This design was run with modified .lib files in place of the original ASAP7 PDK's. Gate delays, capacitances and power were changed (see the excerpt below), so these are not the results of the original ASAP7. The PDK's .lef, .gds and wire RC files are unchanged.

File: src/rtl/scara_motion_sequencer.sv
// SCARA motion sequencer: buffers host commands in a FIFO and converts each move
// into per-axis step counts/directions with saturation; also handles dwell and
// set-position commands.
module scara_motion_sequencer #(
  parameter int unsigned        NUM_AXES   = 2,
  parameter int unsigned        ANGLE_W    = 13,
  parameter int unsigned        STEP_W     = 8,
  parameter int unsigned        STEP_SHIFT = 2,
  parameter int unsigned        FIFO_DEPTH = 4,
  parameter int unsigned        DWELL_W    = 13,
  parameter logic [ANGLE_W-1:0] HOME_ANGLE = 13'h0324
) (
  input  logic                          clk,
  input  logic                          reset,
  input  logic                          cmd_valid,
  output logic                          cmd_ready,
  input  logic [1:0]                    cmd_mode,
  input  logic [NUM_AXES*ANGLE_W-1:0]   cmd_angles,
  input  logic [DWELL_W-1:0]            cmd_dwell,
  input  logic                          cmd_effector,
  output logic                          step_valid,
  input  logic                          step_ready,
  output logic [NUM_AXES*STEP_W-1:0]    steps,
  output logic [NUM_AXES-1:0]           dirs,
  output logic                          effector,
  output logic                          sat_flag,
  output logic                          busy,
  output logic [$clog2(FIFO_DEPTH):0]   fifo_count,
  output logic [NUM_AXES*ANGLE_W-1:0]   current_angles
);

  localparam int unsigned PtrW   = $clog2(FIFO_DEPTH);
  localparam int unsigned CntW   = PtrW + 1;
  localparam int unsigned EntryW = 2 + NUM_AXES * ANGLE_W + DWELL_W + 1;
  localparam logic [ANGLE_W-1:0] StepMax = ANGLE_W'((1 << STEP_W) - 1);

  localparam logic [1:0] ModeAbs   = 2'b00;
  localparam logic [1:0] ModeRel   = 2'b01;
  localparam logic [1:0] ModeDwell = 2'b10;
  localparam logic [1:0] ModeSet   = 2'b11;

  typedef enum logic [1:0] {StIdle, StCalc, StIssue, StDwell} state_e;

  state_e                        state_q, state_d;
  logic                          init_q;
  logic [EntryW-1:0]             fifo_mem [FIFO_DEPTH];
  logic [PtrW-1:0]               wr_ptr_q, rd_ptr_q;
  logic [CntW-1:0]               count_q;
  logic [1:0]                    wrk_mode;
  logic [NUM_AXES*ANGLE_W-1:0]   wrk_angles;
  logic [DWELL_W-1:0]            wrk_dwell;
  logic                          eff_q;
  logic [DWELL_W-1:0]            dwell_cnt_q;
  logic [NUM_AXES*STEP_W-1:0]    steps_q;
  logic [NUM_AXES-1:0]           dirs_q;
  logic                          sat_q;
  logic [NUM_AXES*ANGLE_W-1:0]   cur_q;

  logic                          push, pop;
  logic [NUM_AXES*STEP_W-1:0]    calc_steps;
  logic [NUM_AXES-1:0]           calc_dirs;
  logic                          calc_sat, calc_any;
  logic [NUM_AXES*ANGLE_W-1:0]   calc_angles;

  // cmd_ready stays low until the first edge after reset release.
  assign cmd_ready      = init_q && (count_q < CntW'(FIFO_DEPTH));
  assign push           = cmd_valid && cmd_ready;
  assign pop            = (state_q == StIdle) && (count_q != '0);
  assign step_valid     = (state_q == StIssue);
  assign steps          = steps_q;
  assign dirs           = dirs_q;
  assign effector       = eff_q;
  assign sat_flag       = sat_q;
  assign busy           = (state_q != StIdle) || (count_q != '0);
  assign fifo_count     = count_q;
  assign current_angles = cur_q;

  // FIFO storage; stale entries are harmless since pointers are reset.
  always_ff @(posedge clk) begin
    if (push) fifo_mem[wr_ptr_q] <= {cmd_mode, cmd_angles, cmd_dwell, cmd_effector};
  end

  // FIFO pointers, occupancy and post-reset ready enable.
  always_ff @(posedge clk or negedge reset) begin
    if (!reset) begin
      init_q   <= 1'b0;
      wr_ptr_q <= '0;
      rd_ptr_q <= '0;
      count_q  <= '0;
    end else begin
      init_q <= 1'b1;
      if (push) wr_ptr_q <= wr_ptr_q + PtrW'(1);
      if (pop)  rd_ptr_q <= rd_ptr_q + PtrW'(1);
      case ({push, pop})
        2'b10:   count_q <= count_q + CntW'(1);
        2'b01:   count_q <= count_q - CntW'(1);
        default: count_q <= count_q;
      endcase
    end
  end

  // Per-axis move conversion: short-path delta, step magnitude with clipping.
  always_comb begin
    logic [ANGLE_W-1:0] cur, target, delta, mag, move;
    cur         = '0;
    target      = '0;
    delta       = '0;
    mag         = '0;
    move        = '0;
    calc_steps  = '0;
    calc_dirs   = '0;
    calc_sat    = 1'b0;
    calc_any    = 1'b0;
    calc_angles = cur_q;
    for (int i = 0; i < NUM_AXES; i++) begin
      cur    = cur_q[i*ANGLE_W +: ANGLE_W];
      target = (wrk_mode == ModeRel) ? cur + wrk_angles[i*ANGLE_W +: ANGLE_W]
                                     : wrk_angles[i*ANGLE_W +: ANGLE_W];
      delta  = target - cur;
      mag    = (delta[ANGLE_W-1] ? -delta : delta) >> STEP_SHIFT;
      if (mag > StepMax) begin
        mag      = StepMax;
        calc_sat = 1'b1;
      end
      calc_steps[i*STEP_W +: STEP_W] = mag[STEP_W-1:0];
      calc_dirs[i] = !delta[ANGLE_W-1] && (delta != '0);
      // Only whole steps are committed; the sub-step residual carries forward.
      move = mag << STEP_SHIFT;
      calc_angles[i*ANGLE_W +: ANGLE_W] = delta[ANGLE_W-1] ? cur - move : cur + move;
      if (mag != '0) calc_any = 1'b1;
    end
  end

  // Sequencer next-state logic.
  always_comb begin
    state_d = state_q;
    unique case (state_q)
      StIdle: if (pop) state_d = StCalc;
      StCalc: begin
        unique case (wrk_mode)
          ModeDwell: state_d = StDwell;
          ModeSet:   state_d = StIdle;
          default:   state_d = calc_any ? StIssue : StIdle;
        endcase
      end
      StIssue: if (step_ready) state_d = StIdle;
      StDwell: if (dwell_cnt_q == '0) state_d = StIdle;
      default: state_d = StIdle;
    endcase
  end

  // State register plus working register, position and step outputs.
  always_ff @(posedge clk or negedge reset) begin
    if (!reset) begin
      state_q     <= StIdle;
      wrk_mode    <= ModeAbs;
      wrk_angles  <= '0;
      wrk_dwell   <= '0;
      eff_q       <= 1'b0;
      dwell_cnt_q <= '0;
      steps_q     <= '0;
      dirs_q      <= '0;
      sat_q       <= 1'b0;
      cur_q       <= {NUM_AXES{HOME_ANGLE}};
    end else begin
      state_q <= state_d;
      if (pop) {wrk_mode, wrk_angles, wrk_dwell, eff_q} <= fifo_mem[rd_ptr_q];
      if (state_q == StCalc) begin
        sat_q   <= 1'b0;
        steps_q <= '0;
        dirs_q  <= '0;
        unique case (wrk_mode)
          ModeDwell: dwell_cnt_q <= wrk_dwell;
          ModeSet:   cur_q <= wrk_angles;
          default: begin
            steps_q <= calc_steps;
            dirs_q  <= calc_dirs;
            sat_q   <= calc_sat;
            cur_q   <= calc_angles;
          end
        endcase
      end
      if ((state_q == StDwell) && (dwell_cnt_q != '0)) dwell_cnt_q <= dwell_cnt_q - DWELL_W'(1);
    end
  end

endmodule
File: config.mk
export PLATFORM = asap7
export DESIGN_NAME = scara_motion_sequencer
export DESIGN_NICKNAME = d
export VERILOG_FILES = /design/src/rtl/scara_motion_sequencer.sv
export SDC_FILE = /design/constraint.sdc
export NUM_CORES = 1
export LEC_CHECK = 0
export ABC_AREA = 1
export BUFFER_PORTS_ARGS = -buffer_cell BUFx2_ASAP7_75t_R
export CORE_ASPECT_RATIO = 0.5
export CORE_MARGIN = 2
export CORE_UTILIZATION = 68
export CORNER = WC
export CTS_CLUSTER_DIAMETER = 30
export DETAILED_ROUTE_END_ITERATION = 12
export PLACE_DENSITY = 0.89
export SYNTH_ARGS = -nofsm -noshare
export SYNTH_HDL_FRONTEND = slang
export SYNTH_SLANG_ARGS = --single-unit
export TNS_END_PERCENT = 20
export WC_NLDM_LIB_FILES = /design/modified/asap7sc7p5t_AO_RVT_SS_nldm_211120.lib /design/modified/asap7sc7p5t_INVBUF_RVT_SS_nldm_220122.lib /design/modified/asap7sc7p5t_OA_RVT_SS_nldm_211120.lib /design/modified/asap7sc7p5t_SIMPLE_RVT_SS_nldm_211120.lib /design/modified/asap7sc7p5t_SEQ_RVT_SS_nldm_220123.lib
File: constraint.sdc
# times in ps, capacitances in fF
create_clock -name clk -period 4360 [get_ports clk]
set_input_delay 436 -clock clk [delete_from_list [all_inputs] [get_ports clk]]
set_output_delay 436 -clock clk [all_outputs]
set_load 0.5 [all_outputs]
File: asap7_excerpts/config.mk
# Excerpt of asap7/config.mk
# The design's config.mk overrides what is set with ?=.
export DONT_USE_CELLS          = *x1p*_ASAP7* *xp*_ASAP7*
export DONT_USE_CELLS          += SDF* ICG*
export IO_PLACER_H             ?= M4
export IO_PLACER_V             ?= M5
export PLACE_DENSITY ?= 0.60
export MIN_ROUTING_LAYER       ?= M2
export MIN_CLK_ROUTING_LAYER   ?= M4
export MAX_ROUTING_LAYER       ?= M7
File: asap7_excerpts/tech.lef
# Excerpt of asap7/lef/asap7_tech_1x_201209.lef
LAYER M1
  TYPE ROUTING ;
  DIRECTION VERTICAL ;
  PITCH 0.036 ;
  WIDTH 0.018 ;
END M1
LAYER M2
  TYPE ROUTING ;
  DIRECTION HORIZONTAL ;
  WIDTH 0.018 ;
  PITCH 0.045 0.036 ;
END M2
LAYER M3
  TYPE ROUTING ;
  DIRECTION VERTICAL ;
  PITCH 0.036 ;
  WIDTH 0.018 ;
END M3
LAYER M4
  TYPE ROUTING ;
  DIRECTION HORIZONTAL ;
  PITCH 0.048 ;
  WIDTH 0.024 ;
END M4
LAYER M5
  TYPE ROUTING ;
  DIRECTION VERTICAL ;
  PITCH 0.048 ;
  WIDTH 0.024 ;
END M5
LAYER M6
  TYPE ROUTING ;
  DIRECTION HORIZONTAL ;
  PITCH 0.064 ;
  WIDTH 0.032 ;
END M6
LAYER M7
  TYPE ROUTING ;
  DIRECTION VERTICAL ;
  PITCH 0.064 ;
  WIDTH 0.032 ;
  TYPE ROUTING ;
  DIRECTION VERTICAL ;
END M7
# Excerpt of asap7/lef/asap7sc7p5t_28_R_1x_220121a.lef
SITE asap7sc7p5t
  CLASS CORE ;
  SIZE 0.054 BY 0.270 ;
END asap7sc7p5t
File: asap7_excerpts/setRC.tcl
# Excerpt of asap7/setRC.tcl
# Resistance in kohm and capacitance in fF, per um of wire. Final timing uses extracted values instead.
set_layer_rc -layer M2 -resistance 4.62311E-02 -capacitance 1.84542E-01
set_layer_rc -layer M3 -resistance 3.63251E-02 -capacitance 1.53955E-01
set_layer_rc -layer M4 -resistance 2.03083E-02 -capacitance 1.89434E-01
set_layer_rc -layer M5 -resistance 1.93005E-02 -capacitance 1.71593E-01
set_layer_rc -layer M6 -resistance 1.18619E-02 -capacitance 1.76146E-01
set_layer_rc -layer M7 -resistance 1.25311E-02 -capacitance 1.47030E-01
set_wire_rc -signal -resistance 3.23151E-02 -capacitance 1.73323E-01
set_wire_rc -clock -resistance 5.13971E-02 -capacitance 1.44549E-01
File: asap7_excerpts/modified/cells.lib
/* modified .lib: these are not the original PDK's values */
/* Excerpt of the modified library that the flow read. It holds, for a selection of cell families,
   the type with the most instances after synthesis of the first run. Some cells of the worst setup
   path after synthesis of the first run are included. Some of that path's arcs have their delay
   table, with only the index points near the path's slews and loads. Where several tables fit an
   arc's edges, the slowest sets its delay; tables that set no delay on this path are left out. The
   other tables are samples, cut to their first index points. Units and nominal conditions, the same
   in each file, are given once. Other cells, attributes and tables are omitted. */
/* /design/modified/asap7sc7p5t_AO_RVT_SS_nldm_211120.lib (modified) */
library (asap7sc7p5t_AO_RVT_SS_nldm_211120) {
  delay_model : table_lookup;
  capacitive_load_unit (1,ff);
  leakage_power_unit : "1pW";
  time_unit : "1ps";
  voltage_unit : "1V";
  input_threshold_pct_fall : 50;
  input_threshold_pct_rise : 50;
  nom_voltage : 0.63;
  output_threshold_pct_fall : 50;
  output_threshold_pct_rise : 50;
  slew_lower_threshold_pct_fall : 10;
  slew_lower_threshold_pct_rise : 10;
  slew_upper_threshold_pct_fall : 90;
  slew_upper_threshold_pct_rise : 90;
  lu_table_template (delay_template_7x7_x1) {
    variable_1 : input_net_transition;
    variable_2 : total_output_net_capacitance;
  }
  power_lut_template (power_template_7x7_x1) {
    variable_1 : input_transition_time;
    variable_2 : total_output_net_capacitance;
  }
  cell (AO21x1_ASAP7_75t_R) {
    area : 0.08748;
    leakage_power () {
      value : 1292.41;
    }
    pin (Y) {
      direction : output;
      function : "(A1 * A2) + (B)";
      max_capacitance : 46.08;
      internal_power () {
        related_pin : "B";
        when : "(!A1 * !A2)";
        rise_power (power_template_7x7_x1) {
          index_1 ("5, 10");
          index_2 ("0.72, 1.44");
          values ( \
            "0.0594485, 0.0613987", \
            "0.0577265, 0.0597522" \
          );
        }
      }
    }
    pin (A1) {
      direction : input;
      capacitance : 0.504216;
    }
    pin (A2) {
      direction : input;
      capacitance : 0.517687;
    }
    pin (B) {
      direction : input;
      capacitance : 0.518558;
    }
  }
  cell (AO221x1_ASAP7_75t_R) {
    area : 0.1458;
    pin (Y) {
      direction : output;
      function : "(A1 * A2) + (B1 * B2) + (C)";
      max_capacitance : 46.08;
      timing () {
        related_pin : "B2";
        timing_sense : positive_unate;
        timing_type : combinational;
        when : "(A1 * !A2 * B1 * !C)";
        cell_fall (delay_template_7x7_x1) {
          index_1 ("20, 40");
          index_2 ("0.72, 1.44, 2.88");
          values ( \
            "61.9344, 69.4757, 81.8014", \
            "69.6282, 77.0683, 89.4824" \
          );
        }
      }
    }
    pin (A1) {
      direction : input;
      capacitance : 0.428412;
    }
    pin (A2) {
      direction : input;
      capacitance : 0.396575;
    }
    pin (B1) {
      direction : input;
      capacitance : 0.473983;
    }
    pin (B2) {
      direction : input;
      capacitance : 0.44204;
    }
    pin (C) {
      direction : input;
      capacitance : 0.438937;
    }
  }
}
/* /design/modified/asap7sc7p5t_INVBUF_RVT_SS_nldm_220122.lib (modified) */
library (asap7sc7p5t_INVBUF_RVT_SS_nldm_211120) {
  lu_table_template (delay_template_7x7_x1) {
    variable_1 : input_net_transition;
    variable_2 : total_output_net_capacitance;
  }
  cell (BUFx2_ASAP7_75t_R) {
    area : 0.0729;
    leakage_power () {
      value : 1357.85;
    }
    pin (Y) {
      direction : output;
      function : "A";
      max_capacitance : 92.16;
    }
    pin (A) {
      direction : input;
      capacitance : 0.410265;
    }
  }
  cell (BUFx3_ASAP7_75t_R) {
    area : 0.08748;
    pin (Y) {
      direction : output;
      function : "A";
      max_capacitance : 92.16;
      timing () {
        related_pin : "A";
        timing_sense : positive_unate;
        timing_type : combinational;
        cell_rise (delay_template_7x7_x1) {
          index_1 ("40, 80, 160");
          index_2 ("1.44, 2.88, 5.76, 11.52");
          values ( \
            "62.9584, 69.9836, 82.38, 105.89", \
            "81.0037, 88.3188, 101.043, 124.732", \
            "106.074, 114.123, 127.261, 150.848" \
          );
        }
      }
    }
    pin (A) {
      direction : input;
      capacitance : 0.476043;
    }
  }
  cell (INVx1_ASAP7_75t_R) {
    area : 0.04374;
    leakage_power () {
      value : 544.512;
    }
    pin (Y) {
      direction : output;
      function : "!A";
      max_capacitance : 46.08;
      timing () {
        related_pin : "A";
        timing_sense : negative_unate;
        timing_type : combinational;
        cell_fall (delay_template_7x7_x1) {
          index_1 ("20, 40, 80, 160");
          index_2 ("1.44, 2.88, 5.76");
          values ( \
            "23.8232, 33.477, 52.7426", \
            "32.4762, 44.0554, 63.304", \
            "44.5118, 60.7584, 84.6547", \
            "60.5403, 82.9275, 116.848" \
          );
        }
      }
    }
    pin (A) {
      direction : input;
      capacitance : 0.549828;
    }
  }
}
/* /design/modified/asap7sc7p5t_OA_RVT_SS_nldm_211120.lib (modified) */
library (asap7sc7p5t_OA_RVT_SS_nldm_211120) {
  lu_table_template (delay_template_7x7_x1) {
    variable_1 : input_net_transition;
    variable_2 : total_output_net_capacitance;
  }
  cell (OA21x2_ASAP7_75t_R) {
    area : 0.10206;
    pin (Y) {
      direction : output;
      function : "(A1 * B) + (A2 * B)";
      max_capacitance : 92.16;
      timing () {
        related_pin : "B";
        timing_sense : positive_unate;
        timing_type : combinational;
        when : "(A1 * !A2)";
        cell_fall (delay_template_7x7_x1) {
          index_1 ("10, 20, 40, 80");
          index_2 ("1.44, 2.88");
          values ( \
            "40.7638, 47.6281", \
            "46.482, 53.3532", \
            "57.097, 64.0334", \
            "72.7188, 80.0741" \
          );
        }
      }
    }
    pin (A1) {
      direction : input;
      capacitance : 0.374494;
    }
    pin (A2) {
      direction : input;
      capacitance : 0.396335;
    }
    pin (B) {
      direction : input;
      capacitance : 0.388074;
    }
  }
  cell (OAI21x1_ASAP7_75t_R) {
    area : 0.11664;
    leakage_power () {
      value : 1107.34;
    }
    pin (Y) {
      direction : output;
      function : "(!A1 * !A2) + (!B)";
      max_capacitance : 46.08;
    }
    pin (A1) {
      direction : input;
      capacitance : 0.750615;
    }
    pin (A2) {
      direction : input;
      capacitance : 0.638288;
    }
    pin (B) {
      direction : input;
      capacitance : 0.852319;
    }
  }
}
/* /design/modified/asap7sc7p5t_SIMPLE_RVT_SS_nldm_211120.lib (modified) */
library (asap7sc7p5t_SIMPLE_RVT_SS_nldm_211120) {
  lu_table_template (delay_template_7x7_x1) {
    variable_1 : input_net_transition;
    variable_2 : total_output_net_capacitance;
  }
  power_lut_template (power_template_7x7_x1) {
    variable_1 : input_transition_time;
    variable_2 : total_output_net_capacitance;
  }
  cell (AND2x2_ASAP7_75t_R) {
    area : 0.08748;
    leakage_power () {
      value : 1174.4;
    }
    pin (Y) {
      direction : output;
      function : "(A * B)";
      max_capacitance : 92.16;
      timing () {
        related_pin : "A";
        timing_sense : positive_unate;
        timing_type : combinational;
        cell_rise (delay_template_7x7_x1) {
          index_1 ("5, 10");
          index_2 ("1.44, 2.88");
          values ( \
            "47.3138, 56.8007", \
            "49.698, 59.1803" \
          );
        }
      }
    }
    pin (A) {
      direction : input;
      capacitance : 0.362472;
    }
    pin (B) {
      direction : input;
      capacitance : 0.397214;
    }
  }
  cell (FAx1_ASAP7_75t_R) {
    area : 0.20412;
    leakage_power () {
      value : 1494.52;
    }
    pin (CON) {
      direction : output;
      function : "(!A * !B) + (!A * !CI) + (!B * !CI)";
      max_capacitance : 46.08;
      timing () {
        related_pin : "A";
        timing_sense : negative_unate;
        timing_type : combinational;
        when : "(B * !CI)";
        cell_rise (delay_template_7x7_x1) {
          index_1 ("40, 80");
          index_2 ("0.72, 1.44, 2.88");
          values ( \
            "53.1474, 65.869, 91.0003", \
            "64.7681, 79.1702, 104.693" \
          );
        }
      }
    }
    pin (SN) {
      direction : output;
      function : "(A * B * !CI) + (A * !B * CI) + (!A * B * CI) + (!A * !B * !CI)";
      max_capacitance : 46.08;
    }
    pin (A) {
      direction : input;
      capacitance : 1.27788;
    }
    pin (B) {
      direction : input;
      capacitance : 1.39823;
    }
    pin (CI) {
      direction : input;
      capacitance : 1.06104;
    }
  }
  cell (NAND2x1_ASAP7_75t_R) {
    area : 0.08748;
    leakage_power () {
      value : 479.353;
    }
    pin (Y) {
      direction : output;
      function : "(!A) + (!B)";
      max_capacitance : 46.08;
      internal_power () {
        related_pin : "B";
        rise_power (power_template_7x7_x1) {
          index_1 ("5, 10");
          index_2 ("0.72, 1.44");
          values ( \
            "0.10219, 0.105387", \
            "0.0979935, 0.101996" \
          );
        }
      }
    }
    pin (A) {
      direction : input;
      capacitance : 0.767666;
    }
    pin (B) {
      direction : input;
      capacitance : 0.767289;
    }
  }
  cell (NAND3x1_ASAP7_75t_R) {
    area : 0.16038;
    pin (Y) {
      direction : output;
      function : "(!A) + (!B) + (!C)";
      max_capacitance : 46.08;
      timing () {
        related_pin : "A";
        timing_sense : negative_unate;
        timing_type : combinational;
        cell_rise (delay_template_7x7_x1) {
          index_1 ("20, 40");
          index_2 ("0.72, 1.44");
          values ( \
            "20.8925, 26.2233", \
            "27.5079, 33.885" \
          );
        }
      }
    }
    pin (A) {
      direction : input;
      capacitance : 1.0004;
    }
    pin (B) {
      direction : input;
      capacitance : 0.972021;
    }
    pin (C) {
      direction : input;
      capacitance : 0.929002;
    }
  }
  cell (NOR2x1_ASAP7_75t_R) {
    area : 0.08748;
    leakage_power () {
      value : 960.296;
    }
    pin (Y) {
      direction : output;
      function : "(!A * !B)";
      max_capacitance : 46.08;
      timing () {
        related_pin : "A";
        timing_sense : negative_unate;
        timing_type : combinational;
        cell_rise (delay_template_7x7_x1) {
          index_1 ("5, 10");
          index_2 ("0.72, 1.44");
          values ( \
            "14.5025, 19.3386", \
            "16.1999, 21.0719" \
          );
        }
      }
    }
    pin (A) {
      direction : input;
      capacitance : 0.883793;
    }
    pin (B) {
      direction : input;
      capacitance : 0.898315;
    }
  }
  cell (OR3x1_ASAP7_75t_R) {
    area : 0.08748;
    leakage_power () {
      value : 1153.67;
    }
    pin (Y) {
      direction : output;
      function : "(A) + (B) + (C)";
      max_capacitance : 46.08;
      timing () {
        related_pin : "A";
        timing_sense : positive_unate;
        timing_type : combinational;
        cell_rise (delay_template_7x7_x1) {
          index_1 ("5, 10, 20");
          index_2 ("0.72, 1.44");
          values ( \
            "27.5286, 34.5026", \
            "30.0243, 37.0326", \
            "35.0013, 41.9724" \
          );
        }
      }
    }
    pin (A) {
      direction : input;
      capacitance : 0.42836;
    }
    pin (B) {
      direction : input;
      capacitance : 0.398504;
    }
    pin (C) {
      direction : input;
      capacitance : 0.398911;
    }
  }
  cell (TIEHIx1_ASAP7_75t_R) {
    area : 0.04374;
    leakage_power () {
      value : 0.699682;
    }
    pin (H) {
      direction : output;
      function : "1";
    }
  }
  cell (XOR2x2_ASAP7_75t_R) {
    area : 0.16038;
    leakage_power () {
      value : 2468.65;
    }
    pin (Y) {
      direction : output;
      function : "(A * !B) + (!A * B)";
      max_capacitance : 92.16;
      timing () {
        related_pin : "A";
        timing_sense : positive_unate;
        timing_type : combinational;
        when : "!B";
        cell_rise (delay_template_7x7_x1) {
          index_1 ("5, 10, 20");
          index_2 ("1.44, 2.88, 5.76");
          values ( \
            "55.0742, 65.2538, 82.7932", \
            "57.5027, 67.6605, 85.1875", \
            "61.686, 71.8435, 89.3423" \
          );
        }
      }
    }
    pin (A) {
      direction : input;
      capacitance : 0.720167;
    }
    pin (B) {
      direction : input;
      capacitance : 0.765983;
    }
  }
}
/* /design/modified/asap7sc7p5t_SEQ_RVT_SS_nldm_220123.lib (modified) */
library (asap7sc7p5t_SEQ_RVT_SS_nldm_220123) {
  lu_table_template (delay_template_7x7) {
    variable_1 : input_net_transition;
    variable_2 : total_output_net_capacitance;
  }
  power_lut_template (passive_power_template_7x1) {
    variable_1 : input_transition_time;
  }
  cell (DFFASRHQNx1_ASAP7_75t_R) {
    area : 0.37908;
    pin (QN) {
      direction : output;
      function : "IQN";
      max_capacitance : 46.08;
      timing () {
        related_pin : "CLK";
        timing_sense : non_unate;
        timing_type : rising_edge;
        cell_rise (delay_template_7x7) {
          index_1 ("5, 10");
          index_2 ("0.72, 1.44");
          values ( \
            "133.478, 147.869", \
            "136.738, 151.156" \
          );
        }
      }
    }
    pin (CLK) {
      direction : input;
      capacitance : 0.338506;
    }
    pin (D) {
      direction : input;
      capacitance : 0.411693;
    }
    pin (RESETN) {
      direction : input;
      capacitance : 0.54914;
    }
    pin (SETN) {
      direction : input;
      capacitance : 0.8006;
    }
    ff (IQN,IQNN) {
      clear : "!SETN";
      clocked_on : "CLK";
      next_state : "!D";
      preset : "!RESETN";
    }
  }
  cell (DFFHQNx1_ASAP7_75t_R) {
    area : 0.2916;
    leakage_power () {
      value : 1983.39;
    }
    pin (QN) {
      direction : output;
      function : "IQN";
      max_capacitance : 46.08;
    }
    pin (CLK) {
      direction : input;
      capacitance : 0.348378;
      internal_power () {
        when : "(!D * !QN)";
        fall_power (passive_power_template_7x1) {
          index_1 ("5, 10");
          values ( \
            "0.288833, 0.287487" \
          );
        }
      }
    }
    pin (D) {
      direction : input;
      capacitance : 0.409286;
    }
    ff (IQN,IQNN) {
      clocked_on : "CLK";
      next_state : "!D";
    }
  }
}
(results with the modified .lib)
# Word-level counts from Yosys, hierarchy flattened
# Memories as Yosys holds them, arrays and structs flattened. A register that Yosys moved wholly into a read port is not among the register bits.
# Index checks and enable logic that the tools add are counted.
word_totals:
  ff_bits: 68
  ramBits: 168
  out_inout_bits: 52
  wordCells: 95
  mem_count: 1
classes:
  addsub: 15
  magnitude_cmp: 3
  eq_ne: 11
  n_mux: 28
  bitwise_logic: 1
  reduce_logical: 26
memory_table:
  columns: ["name", "words", "word_bits", "rd", "rd_ports_with_merged_regs", "write_ports", "line", "source"]
  rows:
  - ["fifo_mem", 4, 42, 1, 1, 1, "46", "logic [EntryW-1:0] fifo_mem [FIFO_DEPTH];"]
ops:
  columns: ["op", "count"]
  rows:
  - ["13-bit 2-to-1 mux", 9]
  - ["13-bit nonzero test", 5]
  - ["13-bit adder", 4]
  - ["26-bit case mux with 2 select lines", 1]
  - ["13-bit subtractor", 4]
  - ["13-bit negator", 2]
  - ["11-bit by 8-bit > comparator with 1-bit output, second input constant", 2]
  - ["11-bit 2-to-1 mux", 2]
  - ["16-bit 2-to-1 mux", 1]
  - ["13-bit zero test", 1]
  - ["13-bit by 1-bit subtractor with 13-bit output, second input constant", 1]
  - ["2-bit == test, second input constant", 5]
  - ["2-bit 2-to-1 mux", 5]
  - ["2-bit case mux with 4 select lines", 1]
  - ["2-bit nonzero test", 4]
  - ["1-bit 2-to-1 mux", 7]
  - ["2-bit by 1-bit == test with 1-bit output, second input constant", 3]
  - ["1-bit logical AND", 6]
  - ["3-bit case mux with 2 select lines", 1]
  - ["2-bit by 1-bit adder with 2-bit output, second input constant", 2]
  - ["2-bit != test, second input constant", 2]
  - ["2-bit case mux with 2 select lines", 1]
  - ["2-bit AND reduction", 2]
  - ["3-bit by 1-bit adder with 3-bit output, second input constant", 1]
  - ["10 further kinds", 12]

# Depth between registers and ports, before layout
# Gate-level depths: netlist of the first run.
depth:
  word_depth: 13
  depth_mapped: 42

# Worst setup path after synthesis of the first run
# OpenSTA, ideal clock, no wires.
synth_path:
  path_kind: "register to register"
  startpoint: "register cur_q[1] (netlist: current_angles[1])"
  endpoint: "register cur_q[11] (netlist: current_angles[11])"
  setup_ps: 65.6
  t_arrival_ps: 1952.4
  required_ps: 4294.4
  path_slack_ps: 2342.0
  path_stages_with_launch: 40
  n_path_buf: 4
  period_less_slack_ps: 2018.0
  path_cell_list: "DFFASRHQNx1 > BUFx3 > INVx1 > FAx1 > INVx1 > NAND3x1 > NAND2x1 > NAND2x1 > NAND2x1 > AO221x1 > OA21x2 > BUFx2 > FAx1 > AO21x1 > NOR2x1 > INVx1 > AND2x2 > INVx1 > (+4 left out) > NOR2x2 > BUFx6f > BUFx3 > NAND2x1 > XNOR2x2 > FAx1 > FAx1 > INVx1 > NAND3x1 > NAND2x1 > NAND3x1 > NAND2x2 > NAND2x2 > NAND2x1 > NAND2x1 > NAND3x1 > NAND2x1 > NAND2x2"
synth_between:
  elab_chain_cells: 10
  elab_cells_between_ends: 11
  classes_between: "add/sub (5); order compare (1); mux (5)"
synth_rtl:
  columns: ["element", "line", "source"]
  rows:
  - ["start, declared", "57", "logic [NUM_AXES*ANGLE_W-1:0] cur_q;"]
  - ["start signal, assigned", "164", "cur_q <= {NUM_AXES{HOME_ANGLE}};"]
  - ["start signal, assigned", "174", "ModeSet: cur_q <= wrk_angles;"]
  - ["start signal, assigned", "179", "cur_q <= calc_angles;"]
  - ["13-bit adder", "117", "target = (wrk_mode == ModeRel) ? cur + wrk_angles[i*ANGLE_W +: ANGLE_W]"]
  - ["13-bit 2-to-1 mux", "117", null]
  - ["13-bit subtractor", "119", "delta = target - cur;"]
  - ["13-bit negator", "120", "mag = (delta[ANGLE_W-1] ? -delta : delta) >> STEP_SHIFT;"]
  - ["13-bit 2-to-1 mux", "120", null]
  - ["11-bit by 8-bit > comparator with 1-bit output", "121", "if (mag > StepMax) begin"]
  - ["11-bit 2-to-1 mux", "121", null]
  - ["13-bit adder or 13-bit subtractor (tied branches)", "129", "calc_angles[i*ANGLE_W +: ANGLE_W] = delta[ANGLE_W-1] ? cur - move : cur + move;"]
  - ["13-bit 2-to-1 mux (*)", "129", null]
  - ["26-bit case mux with 2 select lines (*)", "172", "unique case (wrk_mode)"]
# Mark *: on every way between the ends. The rest lies on a longest branch, timed or not.
# A chain may end at the register's enable or synchronous reset.

# Worst setup path after layout of the first run
layout_path:
  startpoint: "register wrk_mode[1] (read register of fifo_mem)"
  endpoint: "register cur_q[11] (netlist: current_angles[11])"
layout_between:
  elab_chain_cells: 10
  elab_cells_between_ends: 15
  classes_between: "add/sub (4); order compare (1); eq/ne (3); mux (5); bitwise (1); reduce/logical (1)"
layout_rtl:
  columns: ["element", "line", "source"]
  rows:
  - ["start, declared", "49", "logic [1:0] wrk_mode;"]
  - ["2-bit by 1-bit == test with 1-bit output", "117", null]
  - ["13-bit 2-to-1 mux", "117", null]
  - ["13-bit subtractor", "119", null]
  - ["13-bit negator", "120", null]
  - ["13-bit 2-to-1 mux", "120", null]
  - ["11-bit by 8-bit > comparator with 1-bit output", "121", null]
  - ["11-bit 2-to-1 mux", "121", null]
  - ["13-bit adder or 13-bit subtractor (tied branches)", "129", null]
  - ["13-bit 2-to-1 mux", "129", null]
  - ["26-bit case mux with 2 select lines", "172", null]
# Parallel ways exist; a longest one is shown, timed or not.

# Use of the excerpt's cells after synthesis of the first run
synth_cells_by_type:
  columns: ["lib_cell", "count", "area_um2"]
  rows:
  - ["NAND2x1", 393, 34.380]
  - ["AO21x1", 363, 31.755]
  - ["NOR2x1", 332, 29.043]
  - ["INVx1", 179, 7.829]
  - ["DFFHQNx1", 168, 48.989]
  - ["NAND3x1", 126, 20.208]
  - ["DFFASRHQNx1", 110, 41.699]
  - ["BUFx2", 103, 7.509]
  - ["OAI21x1", 90, 10.498]
  - ["XOR2x2", 33, 5.293]
  - ["OA21x2", 20, 2.041]
  - ["AND2x2", 17, 1.487]
  - ["FAx1", 12, 2.449]
  - ["OR3x1", 9, 0.787]
  - ["BUFx3", 7, 0.612]
  - ["AO221x1", 4, 0.583]
  - ["TIEHIx1", 1, 0.044]
  - ["other types (27)", 332, 43.171]
  - ["all cells", 2299, 288.378]

# Cell delays on the worst setup path before layout of the first run
# OpenSTA, ideal clock, no wires.
synth_path_start:
  path_kind: "register to register"
  launch_clk_at_ps: 0.0
synth_path_arcs:
  columns: ["lib_cell", "pins", "edge_in_out", "input_slew_ps", "fanout", "load_fF", "arc_delay_ps", "out_arrival_ps"]
  rows:
  - ["DFFASRHQNx1", "CLK -> QN", "rise -> rise", 0.0, 1, 0.48, 125.4, 125.4]
  - ["BUFx3", "A -> Y", "rise -> rise", 46.0, 7, 5.16, 82.6, 208.0]
  - ["INVx1", "A -> Y", "rise -> fall", 58.2, 2, 1.78, 41.1, 249.1]
  - ["FAx1", "A -> CON", "fall -> rise", 43.6, 1, 0.55, 51.2, 300.3]
  - ["INVx1", "A -> Y", "rise -> fall", 82.9, 4, 3.08, 63.3, 363.5]
  - ["NAND3x1", "C -> Y", "fall -> rise", 68.4, 2, 1.77, 54.1, 417.7]
  - ["NAND2x1", "B -> Y", "rise -> fall", 59.5, 1, 0.77, 22.0, 439.7]
  - ["NAND2x1", "B -> Y", "fall -> rise", 24.9, 2, 1.77, 28.3, 468.0]
  - ["NAND2x1", "B -> Y", "rise -> fall", 39.8, 2, 1.21, 22.6, 490.7]
  - ["AO221x1", "B2 -> Y", "fall -> fall", 24.9, 1, 0.38, 60.3, 551.0]
  - ["OA21x2", "B -> Y", "fall -> fall", 22.3, 1, 0.41, 42.8, 593.8]
  - ["BUFx2", "A -> Y", "fall -> fall", 21.7, 1, 1.06, 60.2, 654.0]
  - ["(+17 left out)", null, null, null, null, null, null, null]
  - ["FAx1", "CI -> CON", "rise -> fall", 140.6, 1, 0.55, 67.1, 1677.0]
  - ["INVx1", "A -> Y", "fall -> rise", 79.8, 2, 1.44, 49.7, 1726.7]
  - ["NAND3x1", "C -> Y", "rise -> fall", 59.6, 2, 1.51, 28.5, 1755.2]
  - ["NAND2x1", "B -> Y", "fall -> rise", 34.2, 1, 0.93, 25.0, 1780.2]
  - ["NAND3x1", "C -> Y", "rise -> fall", 29.0, 1, 1.58, 23.9, 1804.1]
  - ["NAND2x2", "B -> Y", "fall -> rise", 29.4, 2, 2.68, 27.1, 1831.2]
  - ["NAND2x2", "A -> Y", "rise -> fall", 35.6, 2, 1.77, 19.7, 1850.8]
  - ["NAND2x1", "B -> Y", "fall -> rise", 18.0, 1, 0.77, 18.5, 1869.4]
  - ["NAND2x1", "B -> Y", "rise -> fall", 33.1, 1, 1.00, 19.5, 1888.8]
  - ["NAND3x1", "A -> Y", "fall -> rise", 21.3, 1, 0.77, 21.7, 1910.5]
  - ["NAND2x1", "B -> Y", "rise -> fall", 37.6, 1, 1.58, 24.6, 1935.1]
  - ["NAND2x2", "B -> Y", "fall -> rise", 27.7, 1, 0.41, 17.3, 1952.4]
synth_path_end:
  t_arrival_ps: 1952.4
  required_ps: 4294.4
  path_slack_ps: 2342.0

(results with the modified .lib)
==> metrics, run 1 <==
HP Class=flip-flop to flip-flop; Slew Viols, Final=0; Setup Crit Path Kind=flip-flop to flip-flop; Die Span X=33.1 um; crit-path leading delay family=simple AND/OR/NAND/NOR gates; dpl hpwl=4110 um; Yosys top cell by area=DFFHQNx1; crit path max fanout=33; largest stage delay on the critical path=264 ps; startpoint types=flip-flop; CTS H-tree lvls=1; Max Cap Viol=0; register area share after synthesis=31.4%; Area Growth Syn to Fin=4.73%; Num CTS Buffers=17; area of the die=615 um2; Final Skew=25.1 ps; grt ovf=0; overall routing resource usage=10.7%; Initial Utilization=69.4%; top-area cell type share of the netlist area=17.0%; WP data arrival=2458 ps; layout cell share with drive strength beyond 1=15.8%; first-pass GRT wire length=8860 um; Routed WL=5550 um; hold_buf cts=0; DR WL/cell=2.17 um; number of vias per cell=7.54; multi-input logic area=174 um2; highest-delay cell along the critical path=DFFASRHQNx1; post-synthesis register bit count=278; First-pass DRT Iterations=6; cells after synthesis=2299; clk sinks=278; final setup vio count=0; clock latency on the worst-skew pair=251 ps; # IOs=98; post-route ant nets=0; Worst-Margin Slew=275 ps; largest net degree at the start of global routing=59; most frequent cells after synthesis=NAND2x1, AO21x1, NOR2x1; status=complete, no violations; most common cell in the netlist=NAND2x1; final cycle utilization of the critical path=52.1%; filler instances=2122; unrepaired setup endpoints after global routing=false; chip height=18.6 um; num rows=53; number of port buffers=97; vias in the first global route=17.7k; Setup TNS Final=0 ps; Max Freq=440 MHz; # DRC=0; synthesized area=288 um2; worst path required time=4547 ps; RD Place Congestion=0.588; Syn. warnings=1; Yosys cell types=44; Most common cell on crit path=NAND2x1; mean post-synth cell area=0.125 um2; DR iter-0 viols=412; utilization after layout=72.6%; Vias=19.2k; Setup Buffers After CTS=0; Core Region=416 um2; Clock transition at path regs=43 ps; synth top area cells=DFFHQNx1, DFFASRHQNx1, NAND2x1; fin crit period=2271 ps; worst path buffer plus inverter count=6; Slew headroom=14.1%; worst hold slack=143 ps; Main synth FF type=DFFHQNx1; Post-synth ARST share=39.6%; CP Capture Type=flip-flop; Root Buffer Master=BUFx8; CTS tree=done; Max clock buf depth=3; Layout Nets=2467; Final Hold Vio Count=0; Inserted Diodes=0; register area=90.7 um2; post_cts resized=0
-- kinds of logic (layout without fill, tap and decap cells) --
kind of cell    count (synthesis)  after routing  share of synthesized area (%)
buf+inv                       358            369                           8.15
other cells                     1            111                         0.0152
simple gates                 1005           1005                           36.4
flops                         278            278                           31.4
fa+ha+maj                      16             16                           1.03
xor+xnor                       40             40                           2.24
compound gates                601            601                           20.7
-- per-layer routing --
layer,vias up,GRT usage (%),wire (um)
M7,-,0,0
M6,0,0,1
M5,4,2.05,172
M4,125,2.06,673
M3,1190,21.8,2670
M2,10400,25.8,2030
M1,7473,-,-
-- stage by stage --
stage | cell area, um2 | std cells | setup WS [ps]
global placement | 295 | 2523 | 2175
detailed placement | 295 | 2523 | 2122
CTS | 302 | 2553 | 2109
global route | 302 | 2553 | 2002
floorplan | 293 | 2409 | 2342
finish | 302 | 2553 | 2089
-- layout by cell type (no fill, tap or decap), types with 9 or more instances in the layout --
cell type and instances:
FAx1 12, AO22x1 19, NOR3x1 10, NOR2x1 332
NAND2x2 68, AOI21x1 75, AND3x1 11, TIEHIx1 111
DFFHQNx1 168, OA21x2 20, AO21x1 361, AND2x2 17
NAND2x1 393, BUFx16f 14, NAND3x1 126, AO32x1 26
INVx1 174, BUFx2 96, OAI21x1 90, NOR2x2 22
BUFx6f 23, OR3x1 9, INVx2 38, DFFASRHQNx1 110
XOR2x2 33
-- state kept, by name, summed over array words and instances (netlist names), 2 cells and up --
| signal | flops |
|---|---|
| dwell_cnt_q | 13 |
| wrk_angles | 26 |
| steps | 16 |
| rd_ptr_q | 2 |
| wrk_mode | 2 |
| state_q | 2 |
| dirs | 2 |
| wr_ptr_q | 2 |
| fifo_mem | 168 |
| wrk_dwell | 13 |
| fifo_count | 3 |
| current_angles | 26 |
-- final timing paths --
path	from	to	slack, ps	cells after the start
max in group asynchronous	reset	current_angles[5]	3831	2
max reg2reg	wrk_mode[1]	current_angles[11]	2089	36
min reg2reg	wrk_dwell[5]	wrk_dwell[5]	143	1
max	wrk_mode[1]	current_angles[11]	2089	36
min in group asynchronous	reset	steps[3]	190	1
min	wrk_dwell[5]	wrk_dwell[5]	143	1
-- cell type report --
type                       count  share of cell area, %
sequential                   278                   30.0
clock buffer                  21                   1.93
tap                          133                   1.28
inverter                     219                   3.50
timing repair buffer         120                   3.49
tie                          111                   1.61
multi-input combinational   1662                   57.7
clock inverter                 9                  0.492
Power of run 1 is not shown: default switching activity piles up to over one toggle a cycle in this logic, so the estimate is an artifact.
==> run 2: changes to the inputs <==
- CORE_UTILIZATION: 68 -> 57
- PLACE_DENSITY: 0.89 -> 0.8
- clock period: 4360 -> 2050 ps (I/O delays scaled with it)
(results with the modified .lib)
==> metrics, run 2 (synthesis results as in run 1) <==
final cycle utilization of the critical path=96.8% (+45 points); Area Growth Syn to Fin=7.00%; most flop-heavy register=fifo_mem; crit-path leading delay family=simple AND/OR/NAND/NOR gates; number of port buffers=97 (unchanged); CTS H-tree lvls=1 (unchanged); Clock transition at path regs=44 ps (about the same); highest-delay cell along the critical path=DFFASRHQNx1; clock latency on the worst-skew pair=250 ps (about the same); Setup Crit Path Kind=flip-flop to flip-flop; vias in the first global route=17.1k (-3.6%); PnR worst setup slack=64.8 ps (-2024 ps); Max clock buf depth=3 (unchanged); Most common cell on crit path=NAND2x1; fin crit period=1985 ps (-286 ps); crit path max fanout=18 (-45%); status=complete, no violations; First-pass DRT Iterations=4 (-2); # DRC=0 (unchanged); Worst-Margin Slew=279 ps (+4.05 ps); Root Buffer Master=BUFx8; WP data arrival=2176 ps (-283 ps); dpl hpwl=4070 um (-0.96%); num rows=58 (+9.4%); Critical Path Source=wrk_angles[0]; final instance area=309 um2 (+2.2%); Crit Reg-Reg Startpoint=wrk_angles[0]; Max Freq=504 MHz (+14%); DR iter-0 viols=336 (-18%); grt ovf=0 (unchanged); final setup vio count=0 (unchanged); CTS tree=done; Max Cap Viol=0 (unchanged); number of flip-flops under the largest register name=168 (unchanged); pre-CTS setup slack=-0.617 ps (-2123 ps); clk sinks=278 (unchanged); Layout Nets=2518 (+2.1%); Vias=19.2k (+0.021%); unrepaired setup endpoints after global routing=true; # IOs=98 (unchanged); largest stage delay on the critical path=205 ps (-59 ps); Core Region=497 um2 (+20%); Routed WL=5530 um (-0.36%); worst path buffer plus inverter count=4 (-2); Initial Utilization=58.0% (-11 points); commonest non-fill, non-tap cell in the layout=NAND2x1; filler instances=2626 (+24%); number of vias per cell=7.35 (-2.4%); layout cell share with drive strength beyond 1=18.0% (+2.2 points); chip height=19.9 um (+7.2%); most frequent cells in the layout=NAND2x1, AO21x1, NOR2x1; RD Place Congestion=0.579 (-1.6%); worst path required time=2241 ps (-2307 ps); Final Skew=25.9 ps (+0.828 ps); Slew headroom=12.8% (-1.3 points); register area=90.7 um2 (unchanged); Setup TNS Final=0 ps (unchanged); DR WL/cell=2.11 um (-2.8%); CP Capture Type=flip-flop; overall routing resource usage=9.14% (-1.5 points); Die Span X=35.8 um (+8.1%); largest net degree at the start of global routing=62 (+5.1%); HP Class=input pin to asynchronous set/reset pin; post-route ant nets=0 (unchanged); startpoint types=flip-flop; Final Hold Vio Count=0 (unchanged); first-pass GRT wire length=8710 um (-1.6%); Num CTS Buffers=17 (unchanged); Slew Viols, Final=0 (unchanged); Inserted Diodes=0 (unchanged); multi-input logic area=175 um2 (+0.38%); dpl cell area=297 um2 (+0.72%); area of the die=713 um2 (+16%)
[run 2: timing repair]
action                     4_1_cts  5_1_grt
gates cloned                     0        1
pin swaps                        0       24
setup endpoints to repair        2       13
hold buffers                     1       19
hold endpoints to repair        49       51
gates resized for setup          0       13
setup buffers                    1       17
[run 2: final cells by class]
class / count / area share, %
clock buffers: 22 / 1.93
clock inverters: 8 / 0.288
inverters: 219 / 3.44
multi-input cells: 1663 / 56.7
flip-flops and latches: 278 / 29.4
well taps: 146 / 1.38
tie cells: 111 / 1.57
repair buffers: 170 / 5.34
[run 2: worst paths after layout]
kind / end / slack [ps] / depth (start not counted)
max: current_angles[11] / 65 / 36
min: current_angles[6] / 7 / 2
max reg2reg: current_angles[11] / 65 / 36
min reg2reg: wrk_dwell[5] / 145 / 1
max in group asynchronous: current_angles[2] / 1692 / 3
min in group clk: fifo_mem[0][29] / 12 / 2
[run 2: per-stage QoR]
stage | utilization [%] | hold WS (ps) | cells
floorplan | - | 129 | 2409
global placement | 59.7 | 143 | 2548
detailed placement | 59.7 | 144 | 2548
CTS | 61.1 | 3.22 | 2580
global route | 62.1 | 0.0542 | 2617
finish | 62.1 | 7.09 | 2617
[run 2: per-layer routing]
metal  wire, um  global-route usage (%)
M2         2250                    23.1
M3         2590                    18.0
M5          171                    1.70
M7            0                       0
M6            0                       0
M4          513                    1.75
Power of run 2 is left out for the same reason.
==> run 3: changes to the inputs <==
==> constraint.sdc (replaced) <==
# times in ps, capacitances in fF
create_clock -name clk -period 2050 [get_ports clk]
set_input_delay 410 -clock clk [delete_from_list [all_inputs] [get_ports clk]]
set_output_delay 410 -clock clk [all_outputs]
set_load 0.5 [all_outputs]
(results with the modified .lib)
==> metrics, run 3 (synthesis results as in run 1) <==
most frequent cells in the layout=NAND2x1, AO21x1, NOR2x1; Num CTS Buffers=17 (unchanged); post-route ant nets=0 (unchanged); final cycle utilization of the critical path=96.6% (-0.24 points); area of the die=713 um2 (unchanged); final instance area=307 um2 (-0.47%); DR WL M4=524 um (+2.1%); fin crit period=1980 ps (-4.82 ps); # DRC=0 (unchanged); HP Class=flip-flop to flip-flop; Initial Utilization=58.0% (unchanged); # IOs=98 (unchanged); overall routing resource usage=9.14% (about the same); Area Growth Syn to Fin=6.49%; highest-delay cell along the critical path=DFFASRHQNx1; Slew headroom=14.2% (+1.4 points); RD Place Congestion=0.579 (unchanged); first-pass GRT wire length=8710 um (about the same); number of flip-flops under the largest register name=168 (unchanged); Max Freq=505 MHz (+0.24%); PnR worst setup slack=69.6 ps (+4.82 ps); Worst-Margin Slew=275 ps (-4.44 ps); Critical Path Source=wrk_angles[0]; Setup Crit Path Kind=flip-flop to flip-flop; num rows=58 (unchanged); DR WL/cell=2.12 um (+0.31%); WP data arrival=2170 ps (-6 ps); number of port buffers=97 (unchanged); worst hold path cell count=1; M3 wire length=2560 um (-1.2%); crit path max fanout=18 (unchanged); Register-to-Register Path Depth=36 (unchanged); layout cell share with drive strength beyond 1=17.3% (-0.67 points); CP Capture Type=flip-flop; Final Skew=26.6 ps (+0.661 ps); hold_buf cts=0 (-1); largest net degree at the start of global routing=62 (unchanged); fin cells=2597 (-0.76%); CTS H-tree lvls=1 (unchanged); commonest non-fill, non-tap cell in the layout=NAND2x1; Root Buffer Master=BUFx8; placed cells=2548 (unchanged); largest stage delay on the critical path=205 ps (about the same); Slew Viols, Final=0 (unchanged); Layout Nets=2498 (-0.79%); Vias=19.1k (-0.59%); M2 WL=2240 um (-0.71%); dpl cell area=297 um2 (unchanged); pre-CTS setup slack=-0.617 ps (unchanged); grt ovf=0 (unchanged); chip height=19.9 um (unchanged); First-pass DRT Iterations=4 (unchanged); clock latency on the worst-skew pair=250 ps (about the same); FF-to-FF End=current_angles[11]; Clock transition at path regs=42 ps (about the same); Final Hold Vio Count=0 (unchanged); Core Region=497 um2 (unchanged); crit path to=current_angles[11]; reg2reg setup slack=70 ps (+5 ps); unrepaired setup endpoints after global routing=true; dpl hpwl=4070 um (unchanged); Routed WL=5500 um (-0.45%); clk sinks=278 (unchanged); worst path required time=2240 ps (about the same); Most common cell on crit path=NAND2x1; vias in the first global route=17.1k (-0.018%); status=complete, no violations; Inserted Diodes=0 (unchanged); number of vias per cell=7.37 (+0.17%); Die Span X=35.8 um (unchanged); Max Cap Viol=0 (unchanged); filler instances=2628 (+0.076%); DR iter-0 viols=335 (-0.30%); final setup vio count=0 (unchanged); Max clock buf depth=3 (unchanged); Crit Reg-Reg Startpoint=wrk_angles[0]; most flop-heavy register=fifo_mem; startpoint types=flip-flop; CTS tree=done
[run 3: cell types whose count changed in the layout (fill, tap and decap cells not counted), sizes merged]
cell,change
BUF,-20
[run 3: cell type report]
class                   count  area, um2  share of cell area [%]
inverters                 219       10.6                    3.45
multi-input cells        1663        175                    56.9
well taps                 146       4.26                    1.39
flip-flops and latches    278       90.7                    29.5
clock buffers              22       5.95                    1.94
repair buffers            150       15.0                    4.89
clock inverters             8      0.889                   0.290
tie cells                 111       4.86                    1.58
[run 3: routing by layer]
metal,vias to the layer above,track usage [%],part of all wire (%)
M1,7536,-,-
M2,10500,23.0,41
M3,952,18.0,47
M4,116,1.75,9.5
M5,0,1.70,3.3
M6,0,0,0
M7,-,0,0
[run 3: metrics by stage]
stage	hold WS [ps]	TNS, ps	util (%)
finish	145	0	61.8
global route	154	-13.3	61.8
CTS	144	0	61.1
detailed placement	144	-0.617	59.7
global placement	143	0	59.7
floorplan	137	0	-
[run 3: worst min-delay path by stage]
stage,start,end,slack (ps)
floorplan,wrk_dwell[12],wrk_dwell[12],137
global placement,wrk_dwell[5],wrk_dwell[5],143
detailed placement,wrk_dwell[4],wrk_dwell[4],144
CTS,wrk_dwell[4],wrk_dwell[4],144
global route,wrk_dwell[5],wrk_dwell[5],154
finish,wrk_dwell[5],wrk_dwell[5],145
[run 3: worst max-delay path: cells and delay by family (launching register included)]
family | cells | cell delay [ps]
AO/OA/AOI/OAI | 5 | 266
XOR/XNOR | 2 | 183
adder cells (fa/ha/maj) | 4 | 287
buffers and inverters | 4 | 311
flip-flops | 1 | 205
AND/OR/NAND/NOR | 21 | 668
[run 3: what timing repair did]
action	in CTS	in global routing
resized for setup	0	13
pin swaps	0	24
setup buffers	1	17
gates cloned	0	1
endpoints found under the setup margin	2	13
Power of run 3 is left out for the same reason.
